This design was run with a modified .lib file in place of the original IHP SG13G2 PDK's. Gate delays, capacitances and power were changed (see the excerpt below), so these are not the results of the original IHP SG13G2. The PDK's .lef, .gds and wire RC files are unchanged.

$ cat src/rtl/trace_retire_if.sv
// Retirement-in / trace-out bundle of the retire buffer.
// master: pipeline + tracer side, slave: the buffer itself.
interface trace_retire_if #(
    parameter int CNT_W = 16
);
    logic             trace_en;
    logic             ret_valid;
    logic [31:0]      ret_pc;
    logic [31:0]      ret_insn;
    logic [4:0]       ret_rd_addr;
    logic [31:0]      ret_rd_wdata;
    logic             trc_valid;
    logic             trc_ready;
    logic [31:0]      trc_pc;
    logic [31:0]      trc_insn;
    logic [4:0]       trc_rd_addr;
    logic [31:0]      trc_rd_wdata;
    logic [31:0]      trc_cycle;
    logic [2:0]       trc_class;
    logic [63:0]      instret;
    logic [CNT_W-1:0] drop_cnt;
    logic             overflow;

    modport master (
        output trace_en, ret_valid, ret_pc, ret_insn, ret_rd_addr, ret_rd_wdata, trc_ready,
        input  trc_valid, trc_pc, trc_insn, trc_rd_addr, trc_rd_wdata, trc_cycle, trc_class,
               instret, drop_cnt, overflow
    );

    modport slave (
        input  trace_en, ret_valid, ret_pc, ret_insn, ret_rd_addr, ret_rd_wdata, trc_ready,
        output trc_valid, trc_pc, trc_insn, trc_rd_addr, trc_rd_wdata, trc_cycle, trc_class,
               instret, drop_cnt, overflow
    );
endinterface

$ cat src/rtl/trace_retire_buffer.sv
// Retirement capture FIFO feeding the instruction tracer.
// Stamps each retirement with a free-running cycle count, classifies the
// opcode, and buffers it; a full FIFO drops and counts rather than stalling.
// The head entry lives in dedicated output registers so the tracer sees
// registered data (first-word fall-through, one cycle after push-to-empty).
module trace_retire_buffer #(
    parameter int DEPTH = 8,
    parameter int CNT_W = 16
) (
    input logic          clk,
    input logic          rst,
    trace_retire_if.slave bus
);
    localparam int PTR_W = $clog2(DEPTH);
    localparam logic [PTR_W:0] FULL = (PTR_W+1)'(DEPTH);

    typedef struct packed {
        logic [31:0] pc;
        logic [31:0] insn;
        logic [4:0]  rd_addr;
        logic [31:0] rd_wdata;
        logic [31:0] cycle;
        logic [2:0]  cls;
    } entry_t;

    localparam logic [2:0] CLS_ALU    = 3'd0;
    localparam logic [2:0] CLS_BRANCH = 3'd1;
    localparam logic [2:0] CLS_JUMP   = 3'd2;
    localparam logic [2:0] CLS_LOAD   = 3'd3;
    localparam logic [2:0] CLS_STORE  = 3'd4;
    localparam logic [2:0] CLS_SYSTEM = 3'd5;
    localparam logic [2:0] CLS_UNK    = 3'd7;

    entry_t           mem [DEPTH];
    entry_t           head;
    entry_t           new_e;
    logic             head_vld;
    logic [PTR_W-1:0] wr_ptr, rd_ptr, rd_ptr_n;
    logic [PTR_W:0]   count, count_n;
    logic [31:0]      cyc;
    logic [63:0]      instret;
    logic [CNT_W-1:0] drop_cnt;
    logic             overflow;
    logic             push, pop, drop;

    // RV32 opcode classifier: opcode plus funct3 wildcard match, exact
    // match for the fixed-encoding privileged instructions.
    function automatic logic [2:0] classify(input logic [31:0] insn);
        logic [6:0] op;
        logic [2:0] f3;
        logic [2:0] c;
        op = insn[6:0];
        f3 = insn[14:12];
        c  = CLS_UNK;
        case (op)
            7'b0110111, 7'b0010111, 7'b0110011, 7'b0010011: c = CLS_ALU;
            7'b1100011: if (f3 != 3'b010 && f3 != 3'b011) c = CLS_BRANCH;
            7'b1101111: c = CLS_JUMP;
            7'b1100111: if (f3 == 3'b000) c = CLS_JUMP;
            7'b0000011: if (f3 inside {3'b000, 3'b001, 3'b010, 3'b100, 3'b101}) c = CLS_LOAD;
            7'b0100011: if (f3 inside {3'b000, 3'b001, 3'b010}) c = CLS_STORE;
            7'b0001111: if (f3 inside {3'b000, 3'b001}) c = CLS_SYSTEM;
            7'b1110011: begin
                if (f3 == 3'b000) begin
                    if (insn inside {32'h00000073, 32'h00100073, 32'h30200073, 32'h10500073})
                        c = CLS_SYSTEM;
                end else if (f3 != 3'b100) begin
                    c = CLS_SYSTEM;
                end
            end
            default: c = CLS_UNK;
        endcase
        return c;
    endfunction

    // Handshake decode and next-state pointers/occupancy.
    always_comb begin
        pop      = head_vld && bus.trc_ready;
        push     = bus.ret_valid && bus.trace_en && (count != FULL || pop);
        drop     = bus.ret_valid && bus.trace_en && count == FULL && !pop;
        rd_ptr_n = rd_ptr + {{(PTR_W-1){1'b0}}, pop};
        count_n  = count + {{PTR_W{1'b0}}, push} - {{PTR_W{1'b0}}, pop};
    end

    // Entry assembled from the WB-stage retirement.
    always_comb begin
        new_e          = '0;
        new_e.pc       = bus.ret_pc;
        new_e.insn     = bus.ret_insn;
        new_e.rd_addr  = bus.ret_rd_addr;
        new_e.rd_wdata = (bus.ret_rd_addr == 5'd0) ? 32'd0 : bus.ret_rd_wdata;
        new_e.cycle    = cyc;
        new_e.cls      = classify(bus.ret_insn);
    end

    // Free-running cycle stamp, retired-instruction count and drop stats.
    always_ff @(posedge clk or posedge rst) begin
        if (rst) begin
            cyc      <= '0;
            instret  <= '0;
            drop_cnt <= '0;
            overflow <= 1'b0;
        end else begin
            cyc <= cyc + 32'd1;
            if (bus.ret_valid) instret <= instret + 64'd1;
            if (drop) begin
                overflow <= 1'b1;
                if (drop_cnt != '1) drop_cnt <= drop_cnt + 1'b1;
            end
        end
    end

    // FIFO pointers and occupancy.
    always_ff @(posedge clk or posedge rst) begin
        if (rst) begin
            wr_ptr <= '0;
            rd_ptr <= '0;
            count  <= '0;
        end else begin
            if (push) wr_ptr <= wr_ptr + {{(PTR_W-1){1'b0}}, 1'b1};
            rd_ptr <= rd_ptr_n;
            count  <= count_n;
        end
    end

    // Storage array; contents are don't-care until written, so no reset.
    always_ff @(posedge clk) begin
        if (push) mem[wr_ptr] <= new_e;
    end

    // Head register: reloads only when the head changes (pop, or first
    // entry into an empty FIFO) so data stays stable under back-pressure.
    // A push landing in the new head slot is bypassed from the input.
    always_ff @(posedge clk or posedge rst) begin
        if (rst) begin
            head     <= '0;
            head_vld <= 1'b0;
        end else begin
            head_vld <= (count_n != '0);
            if (count_n != '0 && (pop || count == '0))
                head <= (push && wr_ptr == rd_ptr_n) ? new_e : mem[rd_ptr_n];
        end
    end

    assign bus.trc_valid    = head_vld;
    assign bus.trc_pc       = head.pc;
    assign bus.trc_insn     = head.insn;
    assign bus.trc_rd_addr  = head.rd_addr;
    assign bus.trc_rd_wdata = head.rd_wdata;
    assign bus.trc_cycle    = head.cycle;
    assign bus.trc_class    = head.cls;
    assign bus.instret      = instret;
    assign bus.drop_cnt     = drop_cnt;
    assign bus.overflow     = overflow;
endmodule

$ cat src/flat_wrapper.sv
// flat-port wrapper written by rule: the top's interface ports become plain ports
module trace_retire_buffer_flat 
#(
    parameter int DEPTH = 8,
    parameter int CNT_W = 16
)
  (clk, rst, bus_trace_en, bus_ret_valid, bus_ret_pc, bus_ret_insn, bus_ret_rd_addr, bus_ret_rd_wdata, bus_trc_ready, bus_trc_valid, bus_trc_pc, bus_trc_insn, bus_trc_rd_addr, bus_trc_rd_wdata, bus_trc_cycle, bus_trc_class, bus_instret, bus_drop_cnt, bus_overflow);
  trace_retire_if #(.CNT_W(CNT_W)) bus_i ();
  input logic clk;
  input logic rst;
  input wire logic [$bits(bus_i.trace_en)-1:0] bus_trace_en;
  input wire logic [$bits(bus_i.ret_valid)-1:0] bus_ret_valid;
  input wire logic [$bits(bus_i.ret_pc)-1:0] bus_ret_pc;
  input wire logic [$bits(bus_i.ret_insn)-1:0] bus_ret_insn;
  input wire logic [$bits(bus_i.ret_rd_addr)-1:0] bus_ret_rd_addr;
  input wire logic [$bits(bus_i.ret_rd_wdata)-1:0] bus_ret_rd_wdata;
  input wire logic [$bits(bus_i.trc_ready)-1:0] bus_trc_ready;
  output wire logic [$bits(bus_i.trc_valid)-1:0] bus_trc_valid;
  output wire logic [$bits(bus_i.trc_pc)-1:0] bus_trc_pc;
  output wire logic [$bits(bus_i.trc_insn)-1:0] bus_trc_insn;
  output wire logic [$bits(bus_i.trc_rd_addr)-1:0] bus_trc_rd_addr;
  output wire logic [$bits(bus_i.trc_rd_wdata)-1:0] bus_trc_rd_wdata;
  output wire logic [$bits(bus_i.trc_cycle)-1:0] bus_trc_cycle;
  output wire logic [$bits(bus_i.trc_class)-1:0] bus_trc_class;
  output wire logic [$bits(bus_i.instret)-1:0] bus_instret;
  output wire logic [$bits(bus_i.drop_cnt)-1:0] bus_drop_cnt;
  output wire logic [$bits(bus_i.overflow)-1:0] bus_overflow;
  assign bus_i.trace_en = bus_trace_en;
  assign bus_i.ret_valid = bus_ret_valid;
  assign bus_i.ret_pc = bus_ret_pc;
  assign bus_i.ret_insn = bus_ret_insn;
  assign bus_i.ret_rd_addr = bus_ret_rd_addr;
  assign bus_i.ret_rd_wdata = bus_ret_rd_wdata;
  assign bus_i.trc_ready = bus_trc_ready;
  assign bus_trc_valid = bus_i.trc_valid;
  assign bus_trc_pc = bus_i.trc_pc;
  assign bus_trc_insn = bus_i.trc_insn;
  assign bus_trc_rd_addr = bus_i.trc_rd_addr;
  assign bus_trc_rd_wdata = bus_i.trc_rd_wdata;
  assign bus_trc_cycle = bus_i.trc_cycle;
  assign bus_trc_class = bus_i.trc_class;
  assign bus_instret = bus_i.instret;
  assign bus_drop_cnt = bus_i.drop_cnt;
  assign bus_overflow = bus_i.overflow;
  trace_retire_buffer #(.DEPTH(DEPTH), .CNT_W(CNT_W)) u_core (.clk(clk), .rst(rst), .bus(bus_i));
endmodule
$ cat config.mk
export PLATFORM = ihp-sg13g2
export DESIGN_NAME = trace_retire_buffer_flat
export DESIGN_NICKNAME = d
export VERILOG_FILES = /design/src/rtl/trace_retire_if.sv /design/src/rtl/trace_retire_buffer.sv /design/src/flat_wrapper.sv
export SDC_FILE = /design/constraint.sdc
export NUM_CORES = 2
export LEC_CHECK = 0
export BUFFER_PORTS_ARGS = -buffer_cell sg13g2_buf_1
export CORE_ASPECT_RATIO = 1.25
export CORE_UTILIZATION = 46
export CTS_CLUSTER_DIAMETER = 40
export CTS_CLUSTER_SIZE = 7
export DETAILED_ROUTE_END_ITERATION = 10
export LIB_FILES = /design/modified/sg13g2_stdcell_typ_1p20V_25C.lib
export PLACE_DENSITY = 0.7
export RECOVER_POWER = 50
export SYNTH_ARGS = -nofsm -noshare
export SYNTH_HDL_FRONTEND = slang
export SYNTH_SLANG_ARGS = --single-unit
$ cat constraint.sdc
create_clock -name clk -period 30.5 [get_ports clk]
set_input_delay 4.575 -clock clk [delete_from_list [all_inputs] [get_ports clk]]
set_output_delay 4.575 -clock clk [all_outputs]
set_load 0.02 [all_outputs]
$ cat ihp-sg13g2_excerpts/config.mk
# Excerpt of ihp-sg13g2/config.mk
# The design's config.mk overrides what is set with ?=.
export DONT_USE_CELLS += \
sg13g2_lgcp_1 \
sg13g2_sighold \
sg13g2_slgcp_1 \
sg13g2_dfrbp_2
export IO_PLACER_V ?= Metal2
export IO_PLACER_H ?= Metal3
export MIN_ROUTING_LAYER    ?= Metal2
export MAX_ROUTING_LAYER    ?= Metal5
$ cat ihp-sg13g2_excerpts/tech.lef
# Excerpt of ihp-sg13g2/lef/sg13g2_tech.lef
LAYER Metal1
  TYPE ROUTING ;
  DIRECTION HORIZONTAL ;
  PITCH 0.42 ;
  WIDTH 0.16 ;
END Metal1
LAYER Metal2
  TYPE ROUTING ;
  DIRECTION VERTICAL ;
  PITCH 0.48 ;
  WIDTH 0.20 ;
END Metal2
LAYER Metal3
  TYPE ROUTING ;
  DIRECTION HORIZONTAL ;
  PITCH 0.42 ;
  WIDTH 0.20 ;
END Metal3
LAYER Metal4
  TYPE ROUTING ;
  DIRECTION VERTICAL ;
  PITCH 0.48 ;
  WIDTH 0.20 ;
END Metal4
LAYER Metal5
  TYPE ROUTING ;
  DIRECTION HORIZONTAL ;
  PITCH 0.42 ;
  WIDTH 0.20 ;
END Metal5
# Excerpt of ihp-sg13g2/lef/sg13g2_stdcell.lef
SITE CoreSite
  CLASS CORE ;
  SIZE 0.48 BY 3.78 ;
END CoreSite
$ cat ihp-sg13g2_excerpts/setRC.tcl
# Excerpt of ihp-sg13g2/setRC.tcl
# kohm/um and pF/um, for estimates until the routed wires are extracted.
set_layer_rc -layer Metal2 -resistance 2.53519E-03 -capacitance 1.69121E-04
set_layer_rc -layer Metal3 -resistance 1.54329E-03 -capacitance 1.82832E-04
set_layer_rc -layer Metal4 -resistance 6.31424E-04 -capacitance 1.66454E-04
set_layer_rc -layer Metal5 -resistance 6.84051E-04 -capacitance 8.57431E-05
set_wire_rc -signal -resistance 2.07259E-03 -capacitance 1.73072E-04
set_wire_rc -clock -resistance 2.48603E-03 -capacitance 1.44812E-04
$ cat ihp-sg13g2_excerpts/modified/cells.lib
/* modified .lib: these are not the original PDK's values */
/* An excerpt, not the whole library; the values are the modified ones that the flow read. It holds,
   for a selection of cell families, the type with the most instances after synthesis. Some cells of
   the worst setup path after synthesis are included. Delay tables are given for some arcs of that
   path, cut to the rows and columns near its slews and loads. Of an arc's conditions, only those
   that set its delay on the path are kept. The other tables are samples, cut to their first index
   points. Everything else is left out. */
/* /design/modified/sg13g2_stdcell_typ_1p20V_25C.lib (modified) */
library (sg13g2_stdcell_typ_1p20V_25C) {
  delay_model : table_lookup;
  capacitive_load_unit (1,pf);
  leakage_power_unit : "1pW";
  time_unit : "1ns";
  voltage_unit : "1V";
  nom_voltage : 1.2;
  power_lut_template (POWER_7x7ds1) {
    variable_1 : input_transition_time;
    variable_2 : total_output_net_capacitance;
  }
  lu_table_template (TIMING_DELAY_7x7ds1) {
    variable_1 : input_net_transition;
    variable_2 : total_output_net_capacitance;
  }
  power_lut_template (passive_POWER_7x1ds1) {
    variable_1 : input_transition_time;
  }
  cell (sg13g2_a22oi_1) {
    area : 10.8486;
    cell_leakage_power : 177.747;
    pin (Y) {
      direction : "output";
      function : "!((A1*A2)+(B1*B2))";
      timing () {
        related_pin : "A1";
        timing_sense : negative_unate;
        timing_type : combinational;
        cell_rise (TIMING_DELAY_7x7ds1) {
          index_1 ("0.0186, 0.0966");
          index_2 ("0.001, 0.0234");
          values ( \
            "0.10761, 0.369244", \
            "0.163236, 0.435523" \
          );
        }
      }
    }
    pin (A1) {
      direction : "input";
      capacitance : 0.00456231;
    }
    pin (A2) {
      direction : "input";
      capacitance : 0.00455066;
    }
    pin (B1) {
      direction : "input";
      capacitance : 0.00446567;
    }
    pin (B2) {
      direction : "input";
      capacitance : 0.00443262;
    }
  }
  cell (sg13g2_and2_1) {
    area : 9.072;
    cell_leakage_power : 133.482;
    pin (X) {
      direction : "output";
      function : "(A*B)";
    }
    pin (A) {
      direction : "input";
      capacitance : 0.00249171;
    }
    pin (B) {
      direction : "input";
      capacitance : 0.0024854;
    }
  }
  cell (sg13g2_and3_2) {
    area : 12.7008;
    pin (X) {
      direction : "output";
      function : "(A*B*C)";
      timing () {
        related_pin : "C";
        timing_sense : positive_unate;
        timing_type : combinational;
        cell_rise (TIMING_DELAY_7x7ds1) {
          index_1 ("0.0186, 0.0966");
          index_2 ("0.001, 0.0468, 0.078");
          values ( \
            "0.237521, 0.40645, 0.492301", \
            "0.294563, 0.464018, 0.550559" \
          );
        }
      }
    }
    pin (A) {
      direction : "input";
      capacitance : 0.00250337;
    }
    pin (B) {
      direction : "input";
      capacitance : 0.00247348;
    }
    pin (C) {
      direction : "input";
      capacitance : 0.00247728;
    }
  }
  cell (sg13g2_and4_1) {
    area : 14.5152;
    pin (X) {
      direction : "output";
      function : "(A*B*C*D)";
      timing () {
        related_pin : "B";
        timing_sense : positive_unate;
        timing_type : combinational;
        cell_rise (TIMING_DELAY_7x7ds1) {
          index_1 ("0.0186, 0.0966");
          index_2 ("0.001, 0.0234");
          values ( \
            "0.242408, 0.400514", \
            "0.298387, 0.457035" \
          );
        }
      }
      timing () {
        related_pin : "D";
        timing_sense : positive_unate;
        timing_type : combinational;
        cell_rise (TIMING_DELAY_7x7ds1) {
          index_1 ("0.0186, 0.0966");
          index_2 ("0.001, 0.0234");
          values ( \
            "0.265371, 0.422778", \
            "0.318476, 0.476611" \
          );
        }
      }
    }
    pin (A) {
      direction : "input";
      capacitance : 0.00232237;
    }
    pin (B) {
      direction : "input";
      capacitance : 0.00244587;
    }
    pin (C) {
      direction : "input";
      capacitance : 0.00244137;
    }
    pin (D) {
      direction : "input";
      capacitance : 0.00244917;
    }
  }
  cell (sg13g2_buf_1) {
    area : 7.2576;
    cell_leakage_power : 153.341;
    pin (X) {
      direction : "output";
      function : "A";
    }
    pin (A) {
      direction : "input";
      capacitance : 0.00271607;
    }
  }
  cell (sg13g2_buf_8) {
    area : 23.5872;
    pin (X) {
      direction : "output";
      function : "A";
      timing () {
        related_pin : "A";
        timing_sense : positive_unate;
        timing_type : combinational;
        cell_rise (TIMING_DELAY_7x7ds1) {
          index_1 ("0.0186, 0.0966");
          index_2 ("0.001, 0.1872");
          values ( \
            "0.0815708, 0.187918", \
            "0.136771, 0.244835" \
          );
        }
      }
    }
    pin (A) {
      direction : "input";
      capacitance : 0.0102789;
    }
  }
  cell (sg13g2_dfrbpq_1) {
    area : 48.9888;
    cell_leakage_power : 750.459;
    pin (Q) {
      direction : "output";
      function : "IQ";
      timing () {
        related_pin : "CLK";
        timing_sense : non_unate;
        timing_type : rising_edge;
        cell_rise (TIMING_DELAY_7x7ds1) {
          index_1 ("0.0186, 0.0966");
          index_2 ("0.001, 0.0234");
          values ( \
            "0.309498, 0.438681", \
            "0.383888, 0.51421" \
          );
        }
      }
    }
    pin (CLK) {
      direction : "input";
      capacitance : 0.00282507;
      internal_power () {
        rise_power (passive_POWER_7x1ds1) {
          index_1 ("0.0186, 0.0966, 0.174");
          values ( \
            "0.0079537, 0.00767556, 0.00769457" \
          );
        }
      }
    }
    pin (D) {
      direction : "input";
      capacitance : 0.00144801;
    }
    pin (RESET_B) {
      direction : "input";
      capacitance : 0.00518839;
    }
    ff (IQ,IQN) {
      clear : "RESET_B'";
      clocked_on : "CLK";
      next_state : "D";
    }
  }
  cell (sg13g2_inv_1) {
    area : 5.4432;
    cell_leakage_power : 56.0728;
    pin (Y) {
      direction : "output";
      function : "!(A)";
      timing () {
        related_pin : "A";
        timing_sense : negative_unate;
        timing_type : combinational;
        cell_rise (TIMING_DELAY_7x7ds1) {
          index_1 ("0.0186, 0.0966, 0.174");
          index_2 ("0.001, 0.0234, 0.039");
          values ( \
            "0.034343, 0.141778, 0.213989", \
            "0.0665218, 0.212723, 0.287811", \
            "0.082597, 0.26892, 0.352766" \
          );
        }
      }
    }
    pin (A) {
      direction : "input";
      capacitance : 0.00346961;
    }
  }
  cell (sg13g2_mux2_1) {
    area : 18.144;
    cell_leakage_power : 253.729;
    pin (X) {
      direction : "output";
      function : "(!S*A0)+(S*A1)";
      timing () {
        related_pin : "A0";
        timing_sense : positive_unate;
        timing_type : combinational;
        cell_rise (TIMING_DELAY_7x7ds1) {
          index_1 ("0.0186, 0.0966, 0.174");
          index_2 ("0.001, 0.0234");
          values ( \
            "0.0972031, 0.184091", \
            "0.140898, 0.228195", \
            "0.170631, 0.259027" \
          );
        }
      }
      internal_power () {
        related_pin : "S";
        rise_power (POWER_7x7ds1) {
          index_1 ("0.0186, 0.0966");
          index_2 ("0.001, 0.0234, 0.039");
          values ( \
            "0.00662604, 0.00690388, 0.00692396", \
            "0.00655936, 0.00682311, 0.00686574" \
          );
        }
      }
    }
    pin (A0) {
      direction : "input";
      capacitance : 0.00358691;
    }
    pin (A1) {
      direction : "input";
      capacitance : 0.00372115;
    }
    pin (S) {
      direction : "input";
      capacitance : 0.0065149;
    }
  }
  cell (sg13g2_nand2_1) {
    area : 7.2576;
    cell_leakage_power : 121.056;
    pin (Y) {
      direction : "output";
      function : "!(A*B)";
      timing () {
        related_pin : "A";
        timing_sense : negative_unate;
        timing_type : combinational;
        cell_rise (TIMING_DELAY_7x7ds1) {
          index_1 ("0.0186, 0.0966, 0.174");
          index_2 ("0.001, 0.0234");
          values ( \
            "0.0240811, 0.0920719", \
            "0.0463279, 0.137284", \
            "0.0574301, 0.173106" \
          );
        }
      }
      internal_power () {
        related_pin : "B";
        rise_power (POWER_7x7ds1) {
          index_1 ("0.0186, 0.0966, 0.174");
          index_2 ("0.001, 0.0234, 0.039");
          values ( \
            "0.00138107, 0.00148553, 0.00146805", \
            "0.00127306, 0.00138915, 0.00139283", \
            "0.00135543, 0.00134549, 0.00137176" \
          );
        }
      }
    }
    pin (A) {
      direction : "input";
      capacitance : 0.00409802;
    }
    pin (B) {
      direction : "input";
      capacitance : 0.00422893;
    }
  }
  cell (sg13g2_nor2_1) {
    area : 7.2576;
    cell_leakage_power : 77.9481;
    pin (Y) {
      direction : "output";
      function : "!(A+B)";
      timing () {
        related_pin : "A";
        timing_sense : negative_unate;
        timing_type : combinational;
        cell_rise (TIMING_DELAY_7x7ds1) {
          index_1 ("0.0186, 0.0966");
          index_2 ("0.001, 0.0234");
          values ( \
            "0.0453037, 0.18675", \
            "0.0708594, 0.220363" \
          );
        }
      }
    }
    pin (A) {
      direction : "input";
      capacitance : 0.00343597;
    }
    pin (B) {
      direction : "input";
      capacitance : 0.00329854;
    }
  }
  cell (sg13g2_o21ai_1) {
    area : 9.072;
    cell_leakage_power : 196.292;
    pin (Y) {
      direction : "output";
      function : "!((A1+A2)*B1)";
      timing () {
        related_pin : "A1";
        timing_sense : negative_unate;
        timing_type : combinational;
        cell_rise (TIMING_DELAY_7x7ds1) {
          index_1 ("0.0186, 0.0966, 0.174");
          index_2 ("0.001, 0.0234, 0.039");
          values ( \
            "0.0848887, 0.284006, 0.42035", \
            "0.121092, 0.325161, 0.461863", \
            "0.144633, 0.360382, 0.497585" \
          );
        }
      }
    }
    pin (A1) {
      direction : "input";
      capacitance : 0.00465274;
    }
    pin (A2) {
      direction : "input";
      capacitance : 0.00461003;
    }
    pin (B1) {
      direction : "input";
      capacitance : 0.00442929;
    }
  }
  cell (sg13g2_or4_1) {
    area : 14.5152;
    cell_leakage_power : 174.994;
    pin (X) {
      direction : "output";
      function : "(A+B+C+D)";
      timing () {
        related_pin : "A";
        timing_sense : positive_unate;
        timing_type : combinational;
        cell_rise (TIMING_DELAY_7x7ds1) {
          index_1 ("0.0186, 0.0966");
          index_2 ("0.001, 0.0234, 0.039");
          values ( \
            "0.118888, 0.241456, 0.319222", \
            "0.194709, 0.317008, 0.3948" \
          );
        }
      }
    }
    pin (A) {
      direction : "input";
      capacitance : 0.002769;
    }
    pin (B) {
      direction : "input";
      capacitance : 0.00267195;
    }
    pin (C) {
      direction : "input";
      capacitance : 0.0026369;
    }
    pin (D) {
      direction : "input";
      capacitance : 0.00254905;
    }
  }
  cell (sg13g2_tiehi) {
    area : 7.2576;
    cell_leakage_power : 87.0991;
    pin (L_HI) {
      direction : "output";
      function : "1";
    }
  }
  cell (sg13g2_xnor2_1) {
    area : 14.5152;
    cell_leakage_power : 303.837;
    pin (Y) {
      direction : "output";
      function : "!(A^B)";
    }
    pin (A) {
      direction : "input";
      capacitance : 0.00736454;
    }
    pin (B) {
      direction : "input";
      capacitance : 0.00666569;
    }
  }
  cell (sg13g2_xor2_1) {
    area : 14.5152;
    pin (X) {
      direction : "output";
      function : "(A^B)";
      timing () {
        related_pin : "B";
        timing_sense : positive_unate;
        timing_type : combinational;
        when : "!A";
        cell_rise (TIMING_DELAY_7x7ds1) {
          index_1 ("0.0966, 0.174, 0.3294");
          index_2 ("0.001, 0.0234");
          values ( \
            "0.147585, 0.329202", \
            "0.177181, 0.358904", \
            "0.220877, 0.403046" \
          );
        }
      }
    }
    pin (A) {
      direction : "input";
      capacitance : 0.0075263;
    }
    pin (B) {
      direction : "input";
      capacitance : 0.00672765;
    }
  }
}
# results with the modified .lib
Yosys cells after proc, flatten, opt, wreduce, memory -nomap -nowiden. Memory sizes are Yosys's and may differ from the RTL's. A register that Yosys moved wholly into a read port is not among the register bits. Cells that the tools add are included.

Register bits after elaboration: 124. Memory bits (writable): 1088. Logic and storage cells: 73. Memories kept: 1.

Memories: u_core.mem (depth 8, bits a word 136, rd ports 1, clocked after Yosys merged registers in 1, wr ports 1, line trace_retire_buffer.sv:34) `entry_t mem [DEPTH];`.

Add/subtract/negate cells: 7. Equality and inequality tests: 25. Multiplexer cells: 12. Reductions and logical operators: 20.

Operators by type and width (number): $add A64 B1 Y64 const B (1); $add A32 B1 Y32 const B (1); $eq A32 B21 Y1 const B (1); $eq A32 B29 Y1 const B (1); $eq A32 B30 Y1 const B (1); $eq A32 B7 Y1 const B (1); $mux W32 (1); $eq A7 B7 Y1 const B (4); $pmux W3 S8 (1); $eq A7 B6 Y1 const B (3); $add A16 B1 Y16 const B (1); $ne A16 B16 Y1 const B (1); $eq A7 B5 Y1 const B (2); $mux W3 (4); $mux W2 (4); $reduce_bool A4 Y1 (2); $eq A7 B2 Y1 const B (1); $eq A7 B4 Y1 const B (1); $logic_and A1 B1 Y1 (7); $eq A3 B3 Y1 const B (2); $ne A3 B2 Y1 const B (2); $logic_not A5 Y1 (1); $reduce_bool A5 Y1 (1); $add A4 B1 Y4 (1); other kinds (17) (19).

Depth between registers and ports, before layout.
Word-level depth: 7. Mapped depth: 14. Depth with buffers taken out: 7.

Worst setup path before layout. No wires, ideal clock.

Kind: in2reg. Start: in bus_ret_valid. End: reg u_core.instret[20], in the netlist u_core.bus.instret[20]. Setup time: 0.275 ns. Arrival: 6.901 ns. Required time: 30.225 ns. Slack: 23.324 ns. Stages on the path: 11. Buffers on the path: 5. Path through: buf_8 and4_1 buf_2 and3_2 buf_4 and2_1 buf_2 and3_2 buf_2 and4_1 xor2_1.

RTL lines: from (decl) (line flat_wrapper.sv:12) `input wire logic [$bits(bus_i.ret_valid)-1:0] bus_ret_valid;`; to (signal assigned) (line trace_retire_buffer.sv:105) `if (bus.ret_valid) instret <= instret + 64'd1;`; to (decl) (line trace_retire_buffer.sv:41) `logic [63:0] instret;`.

Final worst setup path.
Start: in bus_ret_valid. End: reg, netlist name u_core.bus.trc_insn[2].

Word-level cells in the longest chain between the ends: 6.

Ends and longest elaborated chain: $logic_and A1 B1 Y1 (2 in series) (line trace_retire_buffer.sv:79) `push = bus.ret_valid && bus.trace_en && (count != FULL || pop);`; $add A4 B1 Y4 (line trace_retire_buffer.sv:82) `count_n = count + {{PTR_W{1'b0}}, push} - {{PTR_W{1'b0}}, pop};`; $sub A4 B1 Y4 (line trace_retire_buffer.sv:82); $reduce_bool A4 Y1 (line trace_retire_buffer.sv:140) `if (count_n != '0 && (pop || count == '0))`; $logic_and A1 B1 Y1 (line trace_retire_buffer.sv:140).

Every way passes these cells. A chain may end at the register's enable or synchronous reset.

The excerpt's cells in the synthesized netlist.
Cells by type: dfrbpq_1 (number 1348, total area 66036.9 µm²); nand2_1 (number 842, total area 6110.9 µm²); mux2_1 (number 734, total area 13317.7 µm²); nor2_1 (number 434, total area 3149.8 µm²); o21ai_1 (number 372, total area 3374.8 µm²); buf_1 (number 349, total area 2532.9 µm²); a22oi_1 (number 106, total area 1150.0 µm²); xnor2_1 (number 93, total area 1349.9 µm²); inv_1 (number 27, total area 147.0 µm²); xor2_1 (number 26, total area 377.4 µm²); and2_1 (number 20, total area 181.4 µm²); buf_8 (number 14, total area 330.2 µm²); and4_1 (number 14, total area 203.2 µm²); and3_2 (number 10, total area 127.0 µm²); or4_1 (number 5, total area 72.6 µm²); tiehi (number 1, total area 7.3 µm²); other types (21) (number 985, total area 13501.0 µm²); all cells (number 5380, total area 111969.9 µm²).

Slew, load and delay along the worst setup path after synthesis. No wires, ideal clock.

Kind: in2reg. Input arrival: 4.5750 ns.

Arcs: buf_8 (timing arc A -> X, edge in and out rise -> rise, input slew 0.0000 ns, fanout 6, load capacitance 0.0248 pF, cell delay 0.0819 ns); and4_1 (timing arc B -> X, edge in and out rise -> rise, input slew 0.0365 ns, fanout 1, load capacitance 0.0032 pF, cell delay 0.2708 ns); buf_2 (timing arc A -> X, edge in and out rise -> rise, input slew 0.0903 ns, fanout 6, load capacitance 0.0267 pF, cell delay 0.1905 ns); and3_2 (timing arc B -> X, edge in and out rise -> rise, input slew 0.0974 ns, fanout 1, load capacitance 0.0046 pF, cell delay 0.3058 ns); buf_4 (timing arc A -> X, edge in and out rise -> rise, input slew 0.0852 ns, fanout 6, load capacitance 0.0264 pF, cell delay 0.1862 ns); and2_1 (timing arc A -> X, edge in and out rise -> rise, input slew 0.0665 ns, fanout 1, load capacitance 0.0032 pF, cell delay 0.1764 ns); buf_2 (timing arc A -> X, edge in and out rise -> rise, input slew 0.0576 ns, fanout 6, load capacitance 0.0229 pF, cell delay 0.1586 ns); and3_2 (timing arc C -> X, edge in and out rise -> rise, input slew 0.0856 ns, fanout 1, load capacitance 0.0032 pF, cell delay 0.2946 ns); buf_2 (timing arc A -> X, edge in and out rise -> rise, input slew 0.0860 ns, fanout 4, load capacitance 0.0163 pF, cell delay 0.1637 ns); and4_1 (timing arc D -> X, edge in and out rise -> rise, input slew 0.0685 ns, fanout 1, load capacitance 0.0068 pF, cell delay 0.3404 ns); xor2_1 (timing arc B -> X, edge in and out rise -> rise, input slew 0.1119 ns, fanout 1, load capacitance 0.0014 pF, cell delay 0.1570 ns).

Arrival: 6.9009 ns. Required time: 30.2252 ns. Slack: 23.3243 ns.

# results with the modified .lib
==> flow_summary.yaml <==
outcome:
  status: "complete, but fails checks"
  violations: "fanout limit"
routing:
  ant_nets: 0
  vias: 43570
  avgRoutedWirePerCell_um: 29.76
  wirelength_um: 218900
  vias_per_cell: 5.924
  drt_first_pass_iters: 5
  drc: 0
  drt-initial-drc-count: 2404
synthesis:
  synth_common_cells: "dfrbpq_1 (1348), nand2_1 (842), mux2_1 (734)"
  ys_warn_count: 1
  yosysTopAreaCellShare_pct: 58.98
  post-synth-top-area-cell: "dfrbpq_1"
  synth.area.top_cells: "dfrbpq_1 (59%), mux2_1 (12%), nand2_1 (5.5%), mux4_1 (4.6%), o21ai_1 (3.0%)"
  synth_cell_type_count: 37
  syn_inst: 5380
  synth_comb_area_leader: "multiplexers"
  synthMuxAreaShare_pct: 16.45
  synth_area_per_cell_um2: 20.81
  syn_area_um2: 112000
  synth_xor_area_share_pct: 1.543
  yosysSeqAreaShare_pct: 58.98
  post-synth-top-count-cell: "dfrbpq_1"
  synth_compound_area_share_pct: 4.381
  synthSimpleGateAreaFrac_pct: 14.02
  synth-seq-cells: 1348
  ys.flop_type: "dfrbpq_1"
clocking:
  cts_tree: "built"
  clockBufferDepth: 4
  cts-root-buf: "buf_16"
  cts_max_level: 6
  cts_hold_buf: 0
  clock_sinks: 1348
  clk_pin_slew_ps: 40
  postCtsSetupBuffers: 0
  clk_latency_ps: 740
  post_cts_resized: 0
  cts_inserted_buffers: 332
floorplan:
  taps: 0
  num_io_pins: 324
  die_y_um: 586.6
  core_area_um2: 241500
  dieWidth_um: 476.3
  start_util_pct: 46.36
  dieArea_um2: 279400
  rows: 145
global_route:
  use_metal4_pct: 0.1394
  grt_util_metal3_pct: 15.47
  metal2_usage_pct: 24.98
  track_usage_pct: 9.930
  overflow: 0
  grt_busiest_layer: "Metal2"
  antenna_found_initial: 2
  grt_max_degree: 17
  grt_pass1_vias: 45360
  grt_pass1_wl_um: 333600
critical_path:
  cp_max_fo: 8
  worstRegToRegCells: 14
  reg2reg_from: "u_core.bus.trc_valid"
  end_kind: "register"
  startpoint_type: "input port"
  reg2reg_to: "u_core.bus.trc_insn[2]"
  critical_path_class: "in -> reg"
  cpPeakStageDelay_ps: 520
  crit_required_ps: 30990
  worstPathCellList: "buf_1, and2_1, nor2_1, a221oi_1, buf_1, buf_1, buf_1, buf_1, buf_1, buf_1, buf_1, buf_1, a22oi_1, nand2_1"
  r2r_setup_slack_ps: 24560
  crit_family: "buffers and inverters"
  critPathBufInv: 9
  crit_slowest_cell: "buf_1"
  crit_path_frequent_cell: "buf_1"
  critPathArrivalTime_ps: 9960
sta:
  maxSlewHeadroom_pct: 65.39
  fin_crit_ps: 9478
  worst_slack_ps: 21020
  rsz0062_at_grt: "false"
  worst_slew_pin_slew_ps: 867.7
  fin_tns_setup_ps: 0
  drv_slew: 0
  max_clock_freq_mhz: 105.5
  setup_violations: 0
  drv_fanout: 1
  post-route-period-util_pct: 31.07
  fin_skew_ps: 39.99
  hold_viol_final: 0
min_path:
  hold_start: "u_core.bus.overflow"
  hold-path-cell-count: 1
  hp-class: "reg -> reg"
  min_to: "u_core.bus.overflow"
placement:
  place_congestion: 0.5114
  port_buffers: 323
  pre_cts_ws_ps: 20210
  dp_cells: 6873
  place_hpwl_um: 165300
  placed_area_um2: 122000
power_and_ir_drop:
  ir_worst_vdd_uv: 1267
  p_leak_nw: 10940
  pwr_density_cell_nw_per_um2: 46.37
finish:
  fillers: 12020
  finalNetCount: 7313
  stdcell_count: 7356
  syn_to_final_growth_pct: 24.45
  fin_area_um2: 139400
  antennaDiodeCount: 0
  drive_gt1_share_pct: 6.702
flow_run:
  cap_violations: 0
==> kinds of logic (layout without fill, tap and decap cells) <==
| group | Yosys count | in the layout |
|---|---|---|
| compound gates | 511 | 511 |
| xor+xnor | 119 | 119 |
| buf+inv | 605 | 1494 |
| flops | 1348 | 1348 |
| mux | 868 | 868 |
| other cells | 1 | 1088 |
| simple gates | 1928 | 1928 |
==> worst reg2reg max path, delay by kind of cell (launching register included) <==
family	cells	stage delay [ps]
buf+inv	9	3680
compound gates	2	780
simple gates	3	720
flops	1	540
==> where the power goes <==
part,switching [mW],internal [mW],total [mW]
Combinational,0.945,0.569,1.51
Clock,0.754,1.54,2.30
Sequential,0.270,2.37,2.64
==> layer usage <==
metal / wire [um] / part of all wire, %
Metal2: 119900 / 55
Metal3: 93730 / 43
Metal4: 5271 / 2.4
Metal5: 11 / 0.0050
==> flip-flops by register name, summed over array words and instances (netlist names), 3 cells and up <==
signal                   cells
u_core.wr_ptr                3
u_core.bus.trc_rd_wdata     32
u_core.cyc                  32
u_core.bus.trc_cycle        32
u_core.count                 4
u_core.bus.instret          64
u_core.bus.trc_insn         32
u_core.bus.trc_rd_addr       5
u_core.bus.drop_cnt         16
u_core.rd_ptr                3
u_core.bus.trc_pc           32
u_core.mem                1088
u_core.bus.trc_class         3
==> per-stage QoR <==
stage	utilization, %	hold slack (ps)	total power, mW
2_1_floorplan	-	495.4	3.693
3_3_place_gp	50.51	506.8	4.124
3_5_place_dp	50.51	503.6	4.172
4_1_cts	57.71	524.5	6.479
5_1_grt	57.70	536.5	6.753
6_report	57.70	518.3	6.462
==> worst max-delay path by stage <==
| stage | cells past startpoint | to | slack, ps | startpoint |
|---|---|---|---|---|
| after floorplan | 1 | u_core.bus.drop_cnt[0] | 16890 | rst |
| after CTS | 14 | u_core.bus.trc_insn[24] | 21090 | bus_ret_valid |
| final | 14 | u_core.bus.trc_insn[2] | 21020 | bus_ret_valid |
| after detailed placement | 14 | u_core.bus.trc_insn[25] | 20210 | bus_ret_valid |
| after global routing | 14 | u_core.bus.trc_insn[16] | 20730 | bus_ret_valid |
| after global placement | 14 | u_core.bus.trc_insn[25] | 20310 | bus_ret_valid |
==> cells in the final DEF, fill, tap and decap left out, drive strengths merged, types with 93 or more instances in the layout <==
master     n
xnor2     93
a22oi    106
nand2    842
nor2     434
nor3     152
mux4     134
mux2     734
o21ai    372
buf     1425
nand4    162
dfrbpq  1348
nand3    244
tiehi   1088
==> area by class of cell <==
type	count	area (um2)	share of cell area (%)
clock buffer	442	17070	12.25
clock inverter	41	319.3	0.2291
inverter	28	157.9	0.1133
multi-input combinational	3426	40750	29.24
sequential	1348	66040	47.39
tie	1088	7896	5.666
timing repair buffer	983	7134	5.119
No activity file was read; power rests on OpenSTA's default activity.
